File: src/rtl/mem_arb_pkg.sv
// mem_arb_pkg
//   Shared types and constants for the IF/DM unified-memory port arbiter.
//   arb_state_t : arbiter FSM states (IDLE, WAIT, RESP)
//   owner_t     : which requester owns the outstanding transaction
//   CNT_W       : width of the latency and starvation counters (MEM_LAT, STARVE_MAX <= 15)
package mem_arb_pkg;

  typedef enum logic [1:0] {
    IDLE = 2'd0,
    WAIT = 2'd1,
    RESP = 2'd2
  } arb_state_t;

  typedef enum logic {
    OWN_IF = 1'b0,
    OWN_DM = 1'b1
  } owner_t;

  localparam int CNT_W = 4;

endpackage

File: src/rtl/mem_arb_lat_timer.sv
// mem_arb_lat_timer
//   Loadable down-counter that times the memory latency while the arbiter waits.
//   Ports:
//     clk    in   rising-edge clock
//     reset  in   asynchronous, active-low reset (count cleared to 0)
//     load   in   grant strobe; loads MEM_LAT-1
//     dec    in   decrement enable (arbiter in WAIT)
//     done   out  count is landing on 0 this cycle: last WAIT cycle
module mem_arb_lat_timer
  import mem_arb_pkg::*;
#(
  parameter int MEM_LAT = 2
) (
  input  logic clk,
  input  logic reset,
  input  logic load,
  input  logic dec,
  output logic done
);

  localparam logic [CNT_W-1:0] LOAD_VAL = CNT_W'(MEM_LAT - 1);

  logic [CNT_W-1:0] cnt;

  always_ff @(posedge clk or negedge reset) begin
    if (!reset) begin
      cnt <= '0;
    end else if (load) begin
      cnt <= LOAD_VAL;
    end else if (dec && (cnt != '0)) begin
      cnt <= cnt - 1'b1;
    end
  end

  // The arbiter leaves WAIT on the edge where the count reaches 0, so the
  // flag is raised while the count still reads 1.
  assign done = (cnt <= CNT_W'(1));

endmodule

File: src/rtl/mem_port_arbiter.sv
// mem_port_arbiter
//   Shares one single-ported, fixed-latency memory between the instruction-fetch (IF)
//   and data-memory (DM) requesters. DM has fixed priority; IF is forced to win once
//   after STARVE_MAX consecutive losses. One transaction outstanding at a time; the
//   owner receives a one-cycle rvalid pulse MEM_LAT cycles after its grant.
//   Optional build macro: MEM_ARB_PERF_CNT_EN adds saturating stall counters.
//   Ports:
//     clk, reset                       clock, asynchronous active-low reset
//     if_req/if_addr -> if_gnt         IF read request / same-cycle grant
//     if_rvalid, if_rdata              IF response pulse and read data
//     dm_req/dm_we/dm_addr/dm_wdata/dm_be -> dm_gnt   DM request / grant
//     dm_rvalid, dm_rdata              DM completion pulse; rdata is 0 for writes
//     mem_en/we/addr/wdata/be          memory strobe and command (all 0 when idle)
//     mem_rdata                        memory read data, MEM_LAT cycles after mem_en
//     perf_if_stall, perf_dm_stall     (MEM_ARB_PERF_CNT_EN only) req-without-gnt cycles
module mem_port_arbiter
  import mem_arb_pkg::*;
#(
  parameter int ADDR_W     = 32,
  parameter int DATA_W     = 32,
  parameter int MEM_LAT    = 2,
  parameter int STARVE_MAX = 4
) (
  input  logic                clk,
  input  logic                reset,
  input  logic                if_req,
  input  logic [ADDR_W-1:0]   if_addr,
  output logic                if_gnt,
  output logic                if_rvalid,
  output logic [DATA_W-1:0]   if_rdata,
  input  logic                dm_req,
  input  logic                dm_we,
  input  logic [ADDR_W-1:0]   dm_addr,
  input  logic [DATA_W-1:0]   dm_wdata,
  input  logic [DATA_W/8-1:0] dm_be,
  output logic                dm_gnt,
  output logic                dm_rvalid,
  output logic [DATA_W-1:0]   dm_rdata,
  output logic                mem_en,
  output logic                mem_we,
  output logic [ADDR_W-1:0]   mem_addr,
  output logic [DATA_W-1:0]   mem_wdata,
  output logic [DATA_W/8-1:0] mem_be,
  input  logic [DATA_W-1:0]   mem_rdata
`ifdef MEM_ARB_PERF_CNT_EN
  ,
  output logic [31:0]         perf_if_stall,
  output logic [31:0]         perf_dm_stall
`endif
);

  localparam arb_state_t       GNT_STATE = (MEM_LAT > 1) ? WAIT : RESP;
  localparam logic [CNT_W-1:0] STARVE_LIM = CNT_W'(STARVE_MAX);

  function automatic logic [CNT_W-1:0] starve_inc(input logic [CNT_W-1:0] c);
    return (c >= STARVE_LIM) ? c : c + 1'b1;
  endfunction

  arb_state_t       state;
  owner_t           owner_p1;
  logic             dm_we_p1;
  logic [CNT_W-1:0] starve;

  logic arb_en;
  logic if_win;
  logic dm_win;
  logic grant;
  logic rsp;
  logic tmr_done;

  // ---- stage 0: arbitration and memory command (combinational with req) ----
  // Reset gates the arbiter so every output is 0 while reset is held.
  assign arb_en = reset && ((state == IDLE) || (state == RESP));
  assign if_win = arb_en && if_req && (!dm_req || (starve == STARVE_LIM));
  assign dm_win = arb_en && dm_req && !if_win;
  assign grant  = if_win || dm_win;

  always_comb begin
    if_gnt    = if_win;
    dm_gnt    = dm_win;
    mem_en    = grant;
    mem_we    = dm_win && dm_we;
    mem_addr  = '0;
    mem_wdata = '0;
    mem_be    = '0;
    if (dm_win) begin
      mem_addr = dm_addr;
      mem_be   = dm_be;
      if (dm_we) begin
        mem_wdata = dm_wdata;
      end
    end else if (if_win) begin
      mem_addr = if_addr;
      mem_be   = '1;
    end
  end

  mem_arb_lat_timer #(
    .MEM_LAT (MEM_LAT)
  ) u_lat_timer (
    .clk   (clk),
    .reset (reset),
    .load  (grant),
    .dec   (state == WAIT),
    .done  (tmr_done)
  );

  // ---- stage 1: transaction ownership, FSM and starvation tracking ----
  always_ff @(posedge clk or negedge reset) begin
    if (!reset) begin
      state    <= IDLE;
      owner_p1 <= OWN_IF;
      dm_we_p1 <= 1'b0;
      starve   <= '0;
    end else begin
      case (state)
        IDLE:    if (grant) state <= GNT_STATE;
        WAIT:    if (tmr_done) state <= RESP;
        RESP:    state <= grant ? GNT_STATE : IDLE;
        default: state <= IDLE;
      endcase

      if (grant) begin
        owner_p1 <= dm_win ? OWN_DM : OWN_IF;
        dm_we_p1 <= dm_win && dm_we;
      end

      // Only arbitration cycles count as a loss; waiting behind an
      // outstanding transaction does not.
      if (!if_req || if_win) begin
        starve <= '0;
      end else if (dm_win) begin
        starve <= starve_inc(starve);
      end
    end
  end

  // ---- stage 2: response to the owner, read data passed straight through ----
  assign rsp       = (state == RESP);
  assign if_rvalid = rsp && (owner_p1 == OWN_IF);
  assign dm_rvalid = rsp && (owner_p1 == OWN_DM);
  assign if_rdata  = if_rvalid ? mem_rdata : '0;
  assign dm_rdata  = (dm_rvalid && !dm_we_p1) ? mem_rdata : '0;

`ifdef MEM_ARB_PERF_CNT_EN
  function automatic logic [31:0] sat_inc32(input logic [31:0] v);
    return (&v) ? v : v + 32'd1;
  endfunction

  always_ff @(posedge clk or negedge reset) begin
    if (!reset) begin
      perf_if_stall <= '0;
      perf_dm_stall <= '0;
    end else begin
      if (if_req && !if_gnt) perf_if_stall <= sat_inc32(perf_if_stall);
      if (dm_req && !dm_gnt) perf_dm_stall <= sat_inc32(perf_dm_stall);
    end
  end
`endif

endmodule

File: config.mk
export PLATFORM = asap7
export DESIGN_NAME = mem_port_arbiter
export DESIGN_NICKNAME = d
export VERILOG_FILES = /design/src/rtl/mem_arb_pkg.sv /design/src/rtl/mem_arb_lat_timer.sv /design/src/rtl/mem_port_arbiter.sv
export SDC_FILE = /design/constraint.sdc
export NUM_CORES = 1
export LEC_CHECK = 0
export ABC_AREA = 1
export ABC_CLOCK_PERIOD_IN_PS = 253
export BUFFER_PORTS_ARGS = -buffer_cell BUFx2_ASAP7_75t_R
export CAP_MARGIN = 20
export CORE_MARGIN = 1.2
export CORE_UTILIZATION = 39
export CORNER = BC
export CTS_CLUSTER_DIAMETER = 50
export CTS_CLUSTER_SIZE = 40
export DETAILED_ROUTE_END_ITERATION = 10
export PLACE_DENSITY_LB_ADDON = 0.12
export SLEW_MARGIN = 20
export SYNTH_ARGS = -nofsm -noshare
export SYNTH_HDL_FRONTEND = slang
export SYNTH_SLANG_ARGS = --single-unit
File: constraint.sdc
# times in ps, capacitances in fF
create_clock -name clk -period 253 [get_ports clk]
set_input_delay 37.95 -clock clk [delete_from_list [all_inputs] [get_ports clk]]
set_output_delay 37.95 -clock clk [all_outputs]
set_load 1 [all_outputs]
==> flow_metrics.env <==
export IMPL_die_height_um=12.0
export IMPL_dr_pass1_iters=3
export IMPL_slowest_stage="DFFASRHQNx1"
export IMPL_diodes=0
export IMPL_async_reset_ff_share_pct=100
export IMPL_violations="negative setup slack"
export IMPL_yosys_most_used_dff="DFFASRHQNx1"
export IMPL_netlist_area_um2=35.6
export IMPL_vias=3979
export IMPL_rsz0062_at_grt="yes"
export IMPL_ys_top_cells_by_count="INVx1 (75), AND3x1 (36), OAI21x1 (36), NAND3x1 (34), NOR3x1 (34)"
export IMPL_worst_slack_ps=-7.49
export IMPL_swShare_pct=47.5
export IMPL_grt_pass1_vias=3834
export IMPL_required_ps=215
export IMPL_cp_common_cell="OAI21x1"
export IMPL_dp_slack_ps=35.9
export IMPL_htree_levels=1
export IMPL_p_seq_share_pct=15.6
export IMPL_io_buffers=274
export IMPL_wl_m3_um=580
export IMPL_end_kind="output pin"
export IMPL_grt_max_degree=45
export IMPL_slew_headroom_pct=74.1
export IMPL_grtUsageTotal_pct=11.0
export IMPL_cap_violations=0
export IMPL_fin_hold_ws_ps=3.46
export IMPL_ys_types=24
export IMPL_wl_per_cell_um=2.05
export IMPL_cts_buffer_depth=2
export IMPL_p_int_mw=0.343
export IMPL_syn_inst=332
export IMPL_core_um2=87.2
export IMPL_regToRegStartpoint="state[0]"
export IMPL_areaGrowthSynthToFinish_pct=64.7
export IMPL_setup_violations_final=26
export IMPL_cts_buffers=3
export IMPL_p_switching_mw=0.310
export IMPL_overflow=0
export IMPL_worst_pin_slew_ps=82.7
export IMPL_vias_per_cell=5.84
export IMPL_startpoint_type="flip-flop"
export IMPL_finalWirelength_mm=1.39
export IMPL_yosys_area_top_type_share_pct=15.3
export IMPL_grt_pass1_wl_mm=2.00
export IMPL_start_util_pct=40.9
export IMPL_worstPathMaxFanout=44
export IMPL_synthTopCellsByArea="NAND3x1 (15%), NOR3x1 (15%), DFFASRHQNx1 (13%)"
export IMPL_clock_sinks=12
export IMPL_r2r_cells=5
export IMPL_syn_area_per_cell_um2=0.107
export IMPL_hold_viol=0
export IMPL_fmax_mhz=3840
export IMPL_hold_class="in2async"
export IMPL_fill_cells=492
export IMPL_die_area_um2=143
export IMPL_wl_m2_um=405
export IMPL_fin_crit_sh_pct=103
export IMPL_finish_instance_area_um2=58.7
export IMPL_synth_yosys_warnings=1
export IMPL_p_leak_nw=35.0
export IMPL_top_level_ports=275
export IMPL_worstSkewPairLatency_ps=30
export IMPL_period_minus_slack_ps=260
export IMPL_peakVddDrop_mv=3.57
export IMPL_status="finished with violations"
export IMPL_crit_arrival_ps=223
export IMPL_final_nets=751
export IMPL_yosysTopAreaCell="NAND3x1"
export IMPL_synth_seq_cells=12
export IMPL_slew_viol_final=0
export IMPL_rrSetupSlack_ps=88
export IMPL_ff_latch_area_um2=4.55
export IMPL_dpl_hpwl_mm=1.23
export IMPL_clock_skew_ps=1.61
export IMPL_crit_chain="AND2x2, AOI21x1, OAI21x1, BUFx24, OAI21x1, BUFx2"
export IMPL_gp_congestion=0.567
export IMPL_finalCoreUtilization_pct=67.3
export IMPL_multi_input_area_um2=25.5
export IMPL_die_width_um=12.0
export IMPL_routed_wl_m4_um=248
export IMPL_initialDrtViolationCount=62
export IMPL_clk_pin_slew_ps=17
export IMPL_synth_most_common_cell="INVx1"
export IMPL_slowest_delay_ps=58
export IMPL_row_count=34
export IMPL_place_area_um2=57.7
export IMPL_ant_nets=0
export IMPL_drc_errors=0
export IMPL_seq_area_frac_synth_pct=12.8
export IMPL_cts_tree="built"
export IMPL_cts_root_buf="BUFx2"
export IMPL_drive_gt1_share_pct=55.1
export IMPL_clkPwrFrac_pct=8.9
export IMPL_rr_endpoint="dm_we_p1"
export IMPL_p_per_area_nw_per_um2=11100
export IMPL_pwr_share_comb_pct=75.6
export IMPL_criticalPathCategory="reg2out"
## stage by stage
| stage | setup TNS (ps) | cells | total power [mW] |
|---|---|---|---|
| after floorplan | 0 | 343 | 0.418 |
| after global placement | 0 | 671 | 0.587 |
| after detailed placement | 0 | 671 | 0.591 |
| after CTS | 0 | 675 | 0.648 |
| after global routing | -18.3 | 681 | 0.681 |
| final | -119 | 681 | 0.654 |
## sequential cells by signal, summed over array words and instances (netlist names)
name,flops
dm_we_p1,1
owner_p1,1
starve,4
state,2
u_lat_timer.cnt,4
## cells in the final DEF (no fill, tap or decap)
cell | netlist | layout
DFFASRHQNx1 | 12 | 12
XOR2x2 | 1 | 1
NAND3x1 | 34 | 34
AOI211x1 | 1 | 1
NOR2x1 | 12 | 12
AND2x2 | 33 | 33
OR3x1 | 1 | 1
NAND2x1 | 12 | 12
AND3x1 | 36 | 36
OA21x2 | 2 | 2
AND3x4 | 1 | 1
OR2x2 | 1 | 1
INVx1 | 75 | 75
AOI21x1 | 4 | 4
AO31x2 | 1 | 1
BUFx24 | 0 | 1
XNOR2x2 | 1 | 1
BUFx2 | 23 | 277
BUFx6f | 1 | 5
NOR3x1 | 34 | 34
AO21x1 | 6 | 6
TIEHIx1 | 1 | 12
OAI21x1 | 36 | 36
BUFx4f | 2 | 2
BUFx8 | 0 | 1
BUFx3 | 2 | 12
## power by group through the flow
stage	registers [mW]	logic (mW)	clock network, mW
after floorplan	0.0950	0.323	0
after CTS	0.103	0.487	0.0583
final	0.102	0.494	0.0579
after detailed placement	0.105	0.486	0
after global placement	0.104	0.483	0
after global routing	0.103	0.516	0.0612
## layer usage
layer  share of wire (%)  track usage, %
M7                     0               0
M6                     0               0
M5                    11            6.41
M4                    18            7.16
M3                    42            21.0
M2                    29            19.9
## worst max-delay path by stage
stage | startpoint | to | slack (ps)
5_1_grt | starve[0] | mem_addr[13] | -2
4_1_cts | starve[2] | mem_addr[1] | 0.2
2_1_floorplan | starve[2] | mem_addr[10] | 56
3_5_place_dp | starve[2] | mem_addr[1] | 36
3_3_place_gp | starve[0] | mem_be[0] | 39
6_report | starve[0] | mem_addr[18] | -7
## timing repair
action / CTS / global route
endpoints found under the setup margin: 0 / 61
setup buffers: 0 / 6
resized for setup: 0 / 2
hold buffers: 0 / 0
## critical path, delay by kind of cell, from the launching register on
family	cells	cell delay (ps)
compound gates	3	41
buf+inv	2	44
simple gates	1	24
flops	1	58
## cell type report
cell class | instances | share of cell area, %
Multi-Input combinational cell | 216 | 43.5
Timing Repair Buffer | 294 | 38.2
Sequential cell | 12 | 7.75
Inverter | 75 | 5.59
Tap cell | 68 | 3.38
Tie cell | 12 | 0.894
Clock buffer | 4 | 0.671
## kinds of logic after synthesis
logic type             after synthesis  share of synthesized area [%]
other                                1                          0.123
flip-flops                          12                           12.8
buffers and inverters              103                           15.5
AO/OA/AOI/OAI                       50                           16.3
AND/OR/NAND/NOR                    164                           54.5
XOR/XNOR                             2                          0.900
No activity file was read; power rests on OpenSTA's default activity.
